<file path="src/rtl/cpu_clock_ctrl.sv">
`default_nettype none
// ============================================================================
// Module  : cpu_clock_ctrl
// Brief   : CPU clock-enable generator with run / stop / single-step control.
//           Macro CPU_CLOCK_CTRL_CYCLE_COUNT_EN enables the cycle_count counter.
// Revision: 1.0
// ============================================================================
module cpu_clock_ctrl #(
    parameter int DIV_0 = 50_000_000,
    parameter int DIV_1 = 5_000_000,
    parameter int DIV_2 = 500_000,
    parameter int DIV_3 = 1
) (
    input  logic        clk,
    input  logic        reset,
    input  logic        run_pulse,
    input  logic        stop_pulse,
    input  logic        step_pulse,
    input  logic [1:0]  speed_sel,
    input  logic        cpu_hlt,
    output logic        cpu_ce,
    output logic        running,
    output logic        stepping,
    output logic        hlt_latched,
    output logic        tick,
    output logic [15:0] cycle_count
);

    localparam logic [25:0] C_TC_0 = 26'(DIV_0 - 1);
    localparam logic [25:0] C_TC_1 = 26'(DIV_1 - 1);
    localparam logic [25:0] C_TC_2 = 26'(DIV_2 - 1);
    localparam logic [25:0] C_TC_3 = 26'(DIV_3 - 1);

    typedef enum logic [1:0] {
        ST_IDLE = 2'd0,
        ST_RUN  = 2'd1,
        ST_STEP = 2'd2
    } state_t;

    state_t      state_q, state_d;
    logic [25:0] cnt_q, cnt_d;
    logic [1:0]  sel_q;
    logic        ce_q, ce_d;
    logic        running_q, stepping_q;
    logic        hlt_q, hlt_d;
    logic        tick_q;

    logic [25:0] w_tc_val;
    logic        w_sel_chg;
    logic        w_tc;

    always_comb begin
        w_tc_val = C_TC_0;
        case (speed_sel)
            2'd0:    w_tc_val = C_TC_0;
            2'd1:    w_tc_val = C_TC_1;
            2'd2:    w_tc_val = C_TC_2;
            default: w_tc_val = C_TC_3;
        endcase
    end

    // A speed change restarts the count, so it never completes a period itself.
    assign w_sel_chg = (speed_sel != sel_q);
    assign w_tc      = (cnt_q == w_tc_val) && !w_sel_chg;

    always_comb begin
        state_d = state_q;
        ce_d    = 1'b0;
        hlt_d   = hlt_q;
        cnt_d   = cnt_q + 26'd1;
        case (state_q)
            ST_IDLE: begin
                if (!hlt_q) begin
                    if (run_pulse)
                        state_d = ST_RUN;
                    else if (step_pulse)
                        state_d = ST_STEP;
                end
            end
            ST_RUN: begin
                if (cpu_hlt) begin
                    state_d = ST_IDLE;
                    hlt_d   = 1'b1;
                end else if (stop_pulse) begin
                    state_d = ST_IDLE;
                end else if (w_tc) begin
                    ce_d = 1'b1;
                end
            end
            ST_STEP: begin
                if (cpu_hlt) begin
                    state_d = ST_IDLE;
                    hlt_d   = 1'b1;
                end else if (stop_pulse) begin
                    state_d = ST_IDLE;
                end else if (w_tc) begin
                    ce_d    = 1'b1;
                    state_d = ST_IDLE;
                end
            end
            default: begin
                state_d = ST_IDLE;
            end
        endcase
        if ((state_d != state_q) || (state_q == ST_IDLE) || w_sel_chg || w_tc)
            cnt_d = '0;
    end

    always_ff @(posedge clk) begin
        if (reset) begin
            state_q    <= ST_IDLE;
            cnt_q      <= '0;
            sel_q      <= speed_sel;
            ce_q       <= 1'b0;
            running_q  <= 1'b0;
            stepping_q <= 1'b0;
            hlt_q      <= 1'b0;
            tick_q     <= 1'b0;
        end else begin
            state_q    <= state_d;
            cnt_q      <= cnt_d;
            sel_q      <= speed_sel;
            ce_q       <= ce_d;
            running_q  <= (state_d == ST_RUN);
            stepping_q <= (state_d == ST_STEP);
            hlt_q      <= hlt_d;
            if (ce_d)
                tick_q <= ~tick_q;
        end
    end

`ifdef CPU_CLOCK_CTRL_CYCLE_COUNT_EN
    logic [15:0] cycle_cnt_q;

    always_ff @(posedge clk) begin
        if (reset)
            cycle_cnt_q <= 16'd0;
        else if (ce_d)
            cycle_cnt_q <= cycle_cnt_q + 16'd1;
    end

    assign cycle_count = cycle_cnt_q;
`else
    assign cycle_count = 16'd0;
`endif

    assign cpu_ce      = ce_q;
    assign running     = running_q;
    assign stepping    = stepping_q;
    assign hlt_latched = hlt_q;
    assign tick        = tick_q;

endmodule
`default_nettype wire

</file>
<file path="config.mk">
export PLATFORM = asap7
export DESIGN_NAME = cpu_clock_ctrl
export DESIGN_NICKNAME = d
export VERILOG_FILES = /design/src/rtl/cpu_clock_ctrl.sv
export SDC_FILE = /design/constraint.sdc
export NUM_CORES = 1
export LEC_CHECK = 0
export ABC_AREA = 1
export BUFFER_PORTS_ARGS = -buffer_cell BUFx3_ASAP7_75t_R
export CAP_MARGIN = 20
export CORE_MARGIN = 1.5
export CORE_UTILIZATION = 35
export CORNER = TC
export CTS_CLUSTER_DIAMETER = 10
export DETAILED_ROUTE_END_ITERATION = 12
export GPL_TIMING_DRIVEN = 1
export RECOVER_POWER = 100
export SYNTH_ARGS = -nofsm -noshare
export SYNTH_HDL_FRONTEND = slang
export SYNTH_SLANG_ARGS = --single-unit
</file>
<file path="constraint.sdc">
# times in ps, capacitances in fF
create_clock -name clk -period 420 [get_ports clk]
set_clock_uncertainty 5 [all_clocks]
set_input_delay 84 -clock clk [delete_from_list [all_inputs] [get_ports clk]]
set_output_delay 84 -clock clk [all_outputs]
set_load 0.5 [all_outputs]
</file>
* Word-level counts from Yosys, hierarchy flattened
Index checks and enable logic that the tools add are counted.
** Cells by class
- Add/sub/neg operators :: 1
- Equality and inequality tests :: 9
- Mux-type cells :: 14
- Bitwise logic cells :: 1
- Reduce and logical (&&, ||, !) cells :: 10
** Operator list (count)
- case mux 26 bit (3 select lines) :: 1
- adder 26 x 1 -> 26 bit (second input constant) :: 1
- equality test 26 bit :: 1
- 2-to-1 mux 2 bit :: 8
- equality test 2 x 1 -> 1 bit (second input constant) :: 3
- equality test 2 bit (second input constant) :: 3
- case mux 2 bit (3 select lines) :: 1
- zero test 2 bit :: 2
- 2-to-1 mux 1 bit :: 4
- inequality test 2 bit :: 2
- OR reduction 2 bit :: 2
- logical OR 1 bit :: 3
- AND reduction 2 bit :: 1
- logical AND 1 bit :: 1
- zero test 1 bit :: 1
- NOT 1 bit :: 1
** Word-level totals
- Register bits :: 35
- Input bits :: 8
- Output and inout port bits :: 21
- Logic and storage cells :: 43

* Depth between registers and ports, before layout
Gate-level depths: netlist (run 1).
- Depth after elaboration :: 13
- Gate-level depth with buffers :: 12
- Depth with buffers taken out :: 10

* Worst setup path after synthesis (run 1)
No wires, ideal clock.
- Path type :: input to register
- Start point :: input port speed_sel[0]
- End point :: register cnt_q[12]
- Library setup time :: 21.0 ps
- Arrival time :: 311.4 ps
- Required time :: 394.0 ps
- Slack :: 82.6 ps
- Stages on the path :: 11
- Path buffers :: 2
- Cell sequence :: BUFx12f XOR2x2 NOR2x1 NOR2x2 INVx2 NAND2x1 NOR2x2 NAND2x2 OAI21x1 BUFx12f NOR3x2
** On the way
- Word-level cells in the longest chain between the ends :: 13
- Elaborated cells between the ends (all ways) :: 17
- Those cells by class :: eq/ne (5); mux (5); reduce/logical (7)
** RTL lines
- from (decl) :: RTL line 19 : input logic [1:0] speed_sel,
- equality test 2 bit, or another cell as far along :: RTL line 54 : case (speed_sel)
- case mux 26 bit (3 select lines) :: RTL line 54
- equality test 26 bit :: RTL line 64 : assign w_tc = (cnt_q == w_tc_val) && !w_sel_chg;
- logical AND 1 bit :: RTL line 64
- 2-to-1 mux 2 bit :: RTL line 96 : end else if (w_tc) begin
- 2-to-1 mux 2 bit :: RTL line 94 : end else if (stop_pulse) begin
- 2-to-1 mux 2 bit :: RTL line 91 : if (cpu_hlt) begin
- case mux 2 bit (3 select lines) :: RTL line 71 : case (state_q)
- inequality test 2 bit :: RTL line 105 : if ((state_d != state_q) || (state_q == ST_IDLE) || w_sel_chg || w_tc)
- logical OR 1 bit (2 in a row) :: RTL line 105
- logical OR 1 bit (*) :: RTL line 105
- OR reduction 2 bit (no line) (*)
- to (signal assigned) :: RTL line 121 : cnt_q <= cnt_d;
- to (decl) :: RTL line 41 : logic [25:0] cnt_q, cnt_d;
Every way passes the cells marked *; elsewhere a longest branch is shown, timed or not.
A chain may end at the register's enable or synchronous reset.

* Worst setup path after layout (run 1)
- Start point :: input port speed_sel[1]
- End point :: register cnt_q[23]
Same word-level chain as after synthesis.

==> flow_metrics.tcl, run 1 <==
set metrics [dict create \
    status "completed" \
    setup_tns_ps 0 \
    placed_cells 369 \
    synth_ff_type "DFFHQNx1" \
    core_um2 102.0 \
    clock_latency_ps 53 \
    syn_avg_cell_area_um2 0.1282 \
    async_flop_share_pct 0 \
    peakVddDrop_mv 1.718 \
    final_cell_count_no_fill 377 \
    via_count 2045 \
    fin_nets 310 \
    dieArea_um2 175.6 \
    maxCapViolations 0 \
    port_buffers 12 \
    crit_chain "BUFx2 > NOR2x1 > XOR2x1 > AND2x4 > NAND2x1 > NOR2x1 > NAND2x2 > OAI21x1 > BUFx6f > NOR2x1" \
    rsz0062_at_grt "false" \
    ys_warn_count 1 \
    finalMaxSlewViolations 0 \
    design_power_total_uw 180.5 \
    h-tree-depth 2 \
    clock-sinks 33 \
    relSlewSlack_pct 71.11 \
    period_share_pct 86.11 \
    ys_ff_latch 33 \
    cp_slowest_stage_delay_ps 59 \
    setup_slack_ps 58.35 \
    synth_area_leaders "DFFHQNx1, NOR2x2, NOR2x1" \
    dp_hpwl_um 454.8 \
    numCtsBuffers 5 \
    yosys.area.top_type_share_pct 26.15 \
    fin_crit_ps 361.7 \
    critPathCaptureType "flip-flop" \
    grt_max_degree 21 \
    critPathMaxFanout 20 \
    crit_family "simple AND/OR/NAND/NOR gates" \
    firstDrtPassIters 3 \
    slowest_stage "NOR2x1" \
    ant_nets 0 \
    grt_pass1_vias 2004 \
    wl_per_cell_um 1.459 \
    synthDistinctLibCells 30 \
    globalplace.congestion 0.5267 \
    synthCells 287 \
    worst_slew_pin_slew_ps 92.44 \
    wirelength_m2_um 271 \
    grt_first_pass_wirelength_um 912 \
    grt-ovfl-total 0 \
    top_layer "M5" \
    viasPerCell 5.424 \
    syn_area_um2 36.80 \
    postCtsSetupBuffers 0 \
    power.density_mw_per_mm2 4661 \
    cp.required_ps 453 \
    wl_m4_um 24 \
    rows 37 \
    place_area_um2 38.62 \
    drtIter0Drc 10 \
    cp_num_buf_inv 2 \
    ys_seq_area_share_pct 26.15 \
    routed_wl_um 550 \
    setup_violations 0 \
    ctsHoldBuffers 0 \
    drive_above_1_share_pct 27.39 \
    crit_top_cell "NOR2x1" \
    cp-start-kind "primary input" \
    pre_cts_ws_ps 40.33 \
    cts_root_buf "BUFx2" \
    cts_resized 0 \
    cts_tree "built" \
    p_leak_nw 29.90 \
    syn2layout_area_growth_pct 5.230 \
    worstSetupPathType "primary input to flip-flop" \
    antenna_cells 0 \
    m3_length_um 240 \
    dieHeight_um 13.25 \
    initial_core_util_pct 36.09 \
    max_clock_freq_ghz 2.765 \
    n_fill_cell 513 \
    synth_top_cells_by_count "INVx1, NOR2x1, DFFHQNx1, NAND2x1, NOR2x2" \
    final_area_um2 38.72 \
    grt.total_usage_pct 3.939 \
    hold_path.class "primary input to flip-flop" \
    drc 0 \
    synth_top_cell_by_area "DFFHQNx1" \
    fp.dieW_um 13.25 \
    pin_count 29 \
    clockBufferDepth 2 \
    hold_violations 0 \
    worstPathArrival_ps 395 \
    clk_pin_slew_ps 31 \
]
==> final cells by class <==
type	count	area, um^2	area share (%)
Clock buffer	8	0.8019	2.071
Inverter	41	1.925	4.970
Multi-Input combinational cell	190	22.26	57.49
Sequential cell	33	9.623	24.85
Tap cell	74	2.158	5.572
Tie cell	16	0.6998	1.807
Timing Repair Buffer	15	1.254	3.238
==> report_power, final <==
group	total (mW)	switching, mW	internal [mW]
clock	0.0629	0.0323	0.0306
sequential	0.0940	0.000781	0.0932
combinational	0.0236	0.0138	0.00982
==> metal layers <==
metal	track usage, %	up-vias
M1	-	876
M2	9.551	1100
M3	7.172	55
M4	1.404	14
M5	1.145	0
M6	0	0
M7	0	-
==> logic make-up after synthesis <==
group | after synthesis | share of synthesized area [%]
xor+xnor | 27 | 11.89
simple gates | 136 | 42.00
other cells | 1 | 0.1189
compound gates | 27 | 8.201
buf+inv | 63 | 11.65
flops | 33 | 26.15
==> placed cells by master (no fill, tap or decap), types with 7 or more instances in the layout <==
master and instances:
BUFx2 13, NOR2x1 45, INVx1 36, XOR2x2 19
OAI21x1 12, NOR2x2 16, DFFHQNx1 33, OR3x1 7
NAND3x1 8, NAND2x1 29, AOI21x1 7, TIELOx1 16
==> stage by stage <==
stage / utilization [%] / hold slack [ps]
detailed placement: 37.88 / 65.79
CTS: 38.67 / 30.33
global placement: 37.88 / 64.64
global route: 37.98 / 26.99
floorplan: - / 62.14
finish: 37.98 / 32.76
==> sequential cells by signal (all words and copies together) (netlist names) <==
signal / cells
cpu_ce: 1
running: 1
cnt_q: 26
sel_q: 2
hlt_latched: 1
tick: 1
state_q: 1
==> worst paths after layout <==
check                                    startpoint              endpoint  slack (ps)  cells after the start
worst min-delay path                          reset     tick$_SDFFE_PP0P_          33                      2
worst max register to register  cnt_q[0]$_SDFF_PP0_  cnt_q[23]$_SDFF_PP0_          96                      8
worst min register to register    tick$_SDFFE_PP0P_     tick$_SDFFE_PP0P_          65                      2
worst max-delay path                   speed_sel[1]  cnt_q[23]$_SDFF_PP0_          58                     10
==> worst reg2reg max path, stage by stage (launching register included) <==
cell      delay [ps]
DFFHQNx1          67
NOR2x1            35
NAND2x1           20
NOR2x1            24
AND4x1            64
BUFx3             39
NAND3x1           17
XOR2x2            31
NOR2x1            10
No activity file was read; power rests on OpenSTA's default activity.
==> run 2: changes to the inputs <==
--- a/config.mk
+++ b/config.mk
@@ -5,7 +5,6 @@
 export SDC_FILE = /design/constraint.sdc
 export NUM_CORES = 1
 export LEC_CHECK = 0
-export ABC_AREA = 1
 export BUFFER_PORTS_ARGS = -buffer_cell BUFx3_ASAP7_75t_R
 export CAP_MARGIN = 20
 export CORE_MARGIN = 1.5
==> run 2 against run 1 <==
Effect of this change: sequential share of layout area is 10 points higher; combinational power is 44% lower; cell area is 29% lower; setup slack worse by 7.7 ps; clock power is 19% lower; worst hold slack better by 3.7 ps; critical path type is now flip-flop to flip-flop; largest cell class unchanged.
==> flow_metrics.tcl, run 2 <==
set metrics [dict create \
    clock_latency_ps 52 \
    cts_root_buf "BUFx2" \
    hold_violations 0 \
    p_leak_nw 22.80 \
    setup_tns_ps 0 \
    r2r_slack_ps 51 \
    synth_area_leaders "DFFHQNx1, AND3x1, BUFx2" \
    p_sw_uw 38.47 \
    globalplace.congestion 0.5633 \
    synth_comb_area_leader "simple AND/OR/NAND/NOR gates" \
    regMostFlops "cnt_q" \
    dieArea_um2 131.2 \
    grt.total_usage_pct 4.061 \
    synth_top_cell_by_area "DFFHQNx1" \
    firstDrtPassIters 3 \
    cp.required_ps 456 \
    cp_slowest_stage_delay_ps 72 \
    r2r-start "cnt_q[1]$_SDFF_PP0_" \
    cts_resized 0 \
    mostFrequentLayoutCell "DFFHQNx1" \
    crit_top_cell "OR4x1" \
    pre_cts_ws_ps 42.99 \
    crit_chain "OR5x1 > OR4x1 > OR4x1 > OR4x1 > XOR2x2 > AND2x4" \
    maxCapViolations 0 \
    synth_xor_area_share_pct 10.26 \
    place_area_um2 27.15 \
    antenna_cells 0 \
    grt-ovfl-total 0 \
    peakVddDrop_mv 1.388 \
    holdCritStartpoint "reset" \
    relSlewSlack_pct 76.99 \
    dp_hpwl_um 327.3 \
    ctsHoldBuffers 0 \
    grt_first_pass_wirelength_um 699 \
    clock-sinks 33 \
    routed_wl_um 430 \
    critPathCaptureType "flip-flop" \
    combPwrFrac_pct 8.4 \
    synth_top_cells_by_count "DFFHQNx1, AND3x1, BUFx2, INVx1, OR3x1" \
    clk_pin_slew_ps 31 \
    syn2layout_area_growth_pct 10.49 \
    synth_ff_type "DFFHQNx1" \
    worstSetupPathType "flip-flop to flip-flop" \
    dieHeight_um 11.45 \
    max_clock_freq_ghz 2.708 \
    clockPowerShare_pct 32.2 \
    cts_tree "built" \
    synthCells 194 \
    placed_cells 263 \
    final_area_um2 27.64 \
    synth-compound-area-share_pct 11.60 \
    setup_slack_ps 50.66 \
    syn_avg_cell_area_um2 0.1290 \
    yosys.area.top_type_share_pct 38.46 \
    crit_path_start "cnt_q[1]$_SDFF_PP0_" \
    async_flop_share_pct 0 \
    p_seq_share_pct 59.4 \
    setup_violations 0 \
    core_um2 68.23 \
    port_buffers 12 \
    viasPerCell 6.085 \
    fin_nets 218 \
    worst_slew_pin_slew_ps 73.63 \
    ys_seq_area_share_pct 38.46 \
    worstPathArrival_ps 405 \
    numCtsBuffers 5 \
    synthAdderAreaFrac_pct 0 \
    rows 30 \
    cell_internal_pwr_uw 120.1 \
    cp_num_buf_inv 0 \
    ant_nets 0 \
    n_fill_cell 355 \
    hold_path.class "primary input to flip-flop" \
    design_power_total_uw 158.6 \
    grt_max_degree 20 \
    slowest_stage "DFFHQNx1" \
    wl_per_cell_um 1.587 \
    sw_frac_of_total_pct 24.26 \
    synthDistinctLibCells 27 \
    synth.most_common_cell "DFFHQNx1" \
    final_cell_mix "DFFHQNx1, AND3x1, INVx1, OR3x1, TIELOx1" \
    yosys.area_share.simple_pct 29.31 \
    rsz0062_at_grt "false" \
    cp-start-kind "flip-flop" \
    fin_crit_ps 369.3 \
    drive_above_1_share_pct 24.64 \
    ys_ff_latch 33 \
    postCtsSetupBuffers 0 \
    crit_family "simple AND/OR/NAND/NOR gates" \
    finalMaxSlewViolations 0 \
    critPathMaxFanout 8 \
    clockBufferDepth 2 \
    grt_pass1_vias 1494 \
    largest_register_ffs 26 \
    drtIter0Drc 35 \
    syn_area_um2 25.02 \
    fin_util_pct 40.51 \
    drc 0 \
    pin_count 29 \
    whs_ps 36.44 \
    power.density_mw_per_mm2 5736 \
    h-tree-depth 2 \
    ys_warn_count 1 \
    largestRegisters "cnt_q: 26 flops, sel_q: 2 flops" \
    period_share_pct 87.94 \
    final_cell_count_no_fill 271 \
    initial_core_util_pct 36.67 \
    fp.dieW_um 11.45 \
    status "completed" \
    via_count 1649 \
]
## run 2: changes by cell type in the layout (fill, tap and decap cells not counted), sizes merged, moves of 6 or more
| cell | previous run | this run |
|---|---|---|
| OR4 | 0 | 7 |
| INV | 41 | 21 |
| NAND3 | 8 | 1 |
| AOI21 | 7 | 1 |
| NOR3 | 9 | 0 |
| OR3 | 7 | 16 |
| XOR2 | 21 | 9 |
| NAND2 | 33 | 7 |
| AND3 | 5 | 23 |
| NOR2 | 61 | 4 |
## run 2: cell families after synthesis
group	count (synthesis)
flops	33
other cells	1
simple gates	78
xor+xnor	16
compound gates	24
buf+inv	42
## run 2: path summary, 6_finish.rpt
check / endpoint / cells after the start
setup reg to reg: cnt_q[25]$_SDFF_PP0_ / 6
setup / recovery: cnt_q[25]$_SDFF_PP0_ / 6
hold / removal: tick$_SDFFE_PP0P_ / 2
hold reg to reg: tick$_SDFFE_PP0P_ / 3
## run 2: final cells by class
type | count | area, um^2 | share of cell area, %
Multi-Input combinational cell | 118 | 12.80 | 46.31
Sequential cell | 33 | 9.623 | 34.81
Tap cell | 60 | 1.750 | 6.329
Timing Repair Buffer | 16 | 1.268 | 4.589
Inverter | 20 | 0.8748 | 3.165
Tie cell | 16 | 0.6998 | 2.532
Clock buffer | 7 | 0.5540 | 2.004
Clock inverter | 1 | 0.07290 | 0.2637
## run 2: metal layers
metal / GRT usage (%) / vias up / wire [um]
M1: - / 674 / -
M2: 9.713 / 871 / 191
M3: 6.690 / 84 / 183
M4: 1.435 / 20 / 32
M5: 2.219 / 0 / 23
M6: 0 / 0 / 0
M7: 0 / - / 0
## run 2: power groups by stage
stage          sequential [mW]  combinational [mW]  clock [mW]
2_1_floorplan           0.0983              0.0123           0
5_1_grt                 0.0943              0.0142      0.0554
3_5_place_dp            0.0983              0.0136           0
3_3_place_gp            0.0984              0.0135           0
6_report                0.0942              0.0133      0.0510
4_1_cts                 0.0942              0.0136      0.0522
==> run 3: changes to the inputs <==
==> constraint.sdc (replaced) <==
# times in ps, capacitances in fF
create_clock -name clk -period 310 [get_ports clk]
set_clock_uncertainty 5 [all_clocks]
set_input_delay 62 -clock clk [delete_from_list [all_inputs] [get_ports clk]]
set_output_delay 62 -clock clk [all_outputs]
set_load 0.5 [all_outputs]
==> run 3 against run 2 <==
Effect of this change: the run now ends with negative setup slack unresolved; setup slack lost 61 ps; global-route usage is 0.43 points higher; critical path depth grew 1; critical path type unchanged.
==> flow_metrics.tcl, run 3 (same netlist as run 2, synthesis figures left out) <==
set metrics [dict create \
    largestRegisters "cnt_q: 26 flops, sel_q: 2 flops" \
    grt_max_degree 11 \
    relSlewSlack_pct 81.51 \
    port_buffers 12 \
    worstHoldEndpoint "sel_q[1]$_DFF_P_" \
    cp-start-kind "flip-flop" \
    grt_pass1_vias 1734 \
    crit_top_cell "OR4x1" \
    design_power_total_uw 235.0 \
    placed_cells 303 \
    final_cell_mix "BUFx3, DFFHQNx1, AND3x1, INVx1" \
    drtIter0Drc 15 \
    crit_chain "OR5x1 > OR4x1 > OR4x1 > BUFx3 > OR3x1 > NAND2x1 > OA211x2" \
    cp_num_buf_inv 1 \
    firstDrtPassIters 4 \
    wl_per_cell_um 1.509 \
    holdCritStartpoint "speed_sel[1]" \
    initial_core_util_pct 36.67 \
    fin_crit_ps 320.1 \
    rows 30 \
    hold_violations 0 \
    via_count 1848 \
    finalMaxSlewViolations 0 \
    clk_pin_slew_ps 33 \
    fin_nets 267 \
    cp_slowest_stage_delay_ps 58 \
    antenna_cells 0 \
    dp_hpwl_um 373.2 \
    syn2layout_area_growth_pct 30.13 \
    h-tree-depth 2 \
    pin_count 29 \
    r2r-start "cnt_q[0]$_SDFF_PP0_" \
    worst_slew_pin_slew_ps 59.17 \
    cts_root_buf "BUFx2" \
    largest_register_ffs 26 \
    grt_first_pass_wirelength_um 784 \
    grt-ovfl-total 0 \
    clockBufferDepth 2 \
    clock-sinks 33 \
    r2r_slack_ps -10 \
    min_delay_path_depth 1 \
    routed_wl_um 483 \
    setup_slack_ps -10.13 \
    critPathCaptureType "flip-flop" \
    final_cell_count_no_fill 320 \
    power.density_mw_per_mm2 7218 \
    ant_nets 0 \
    drive_above_1_share_pct 40.00 \
    dieArea_um2 131.2 \
    peakVddDrop_mv 1.570 \
    viasPerCell 5.775 \
    clock_latency_ps 52 \
    dieHeight_um 11.45 \
    worstPathArrival_ps 356 \
    status "complete, but fails checks" \
    slowest_stage "DFFHQNx1" \
    r2r-end "cnt_q[22]$_SDFF_PP0_" \
    core_um2 68.23 \
    p_leak_nw 33.83 \
    setup_tns_ps -32.46 \
    regMostFlops "cnt_q" \
    globalplace.congestion 0.5357 \
    reg2reg_depth 7 \
    hold_path.class "primary input to flip-flop" \
    rsz0062_at_grt "true" \
    maxCapViolations 0 \
    grt.total_usage_pct 4.492 \
    drc 0 \
    fp.dieW_um 11.45 \
    critPathMaxFanout 4 \
    max_clock_freq_ghz 3.124 \
    crit_family "simple AND/OR/NAND/NOR gates" \
    worstSetupPathType "flip-flop to flip-flop" \
    violations "negative setup slack" \
    mostFrequentLayoutCell "BUFx3" \
    setup_violations 5 \
    numCtsBuffers 5 \
    cp.required_ps 346 \
    period_share_pct 103.3 \
    cts_tree "built" \
]
[run 3: per-layer routing]
metal / wire length (um) / global-route usage (%) / vias up
M1: - / - / 773
M6: 0 / 0 / 0
M3: 222 / 8.316 / 82
M7: 0 / 0 / -
M5: 19 / 1.634 / 0
M2: 205 / 10.41 / 971
M4: 36 / 1.584 / 22
[run 3: per-stage QoR]
step	utilization, %	area [um^2]	hold WS [ps]	worst slack (ps)
finish	47.71	32.56	11.86	-10.13
global route	47.71	32.56	8.304	-20.01
CTS	46.62	31.81	6.202	-15.54
detailed placement	45.11	30.78	62.26	-24.69
global placement	45.11	30.78	61.59	-22.76
floorplan	-	25.91	46.39	-55.52
[run 3: layout make-up]
cell class | instances | area (um^2)
Clock buffer | 8 | 0.8019
Tie cell | 16 | 0.6998
Fill cell | 362 | 35.68
Sequential cell | 33 | 9.623
Tap cell | 60 | 1.750
Multi-Input combinational cell | 119 | 12.98
Inverter | 20 | 0.8894
Timing Repair Buffer | 64 | 5.817
[run 3: repair_timing]
| item | in CTS | in global routing |
|---|---|---|
| setup buffers | 2 | 5 |
| setup endpoints to repair | 16 | 22 |
| pin swaps | 7 | 14 |
| resized for setup | 1 | 7 |
| hold buffers | 0 | 0 |
| gates cloned | 0 | 2 |
[run 3: power breakdown]
part	switching (mW)	internal [mW]
logic	0.00951	0.0130
registers	0.00111	0.126
clock network	0.0435	0.0415
[run 3: how the worst max path moves through the flow]
stage,from,end,slack (ps),cells after the start
finish,cnt_q[0]$_SDFF_PP0_,cnt_q[22]$_SDFF_PP0_,-10,7
global route,cnt_q[0]$_SDFF_PP0_,cnt_q[24]$_SDFF_PP0_,-20,7
global placement,cnt_q[0]$_SDFF_PP0_,cnt_q[22]$_SDFF_PP0_,-23,7
detailed placement,speed_sel[1],cnt_q[25]$_SDFF_PP0_,-25,9
CTS,cnt_q[1]$_SDFF_PP0_,cnt_q[24]$_SDFF_PP0_,-16,7
floorplan,cnt_q[0]$_SDFF_PP0_,cnt_q[25]$_SDFF_PP0_,-56,7
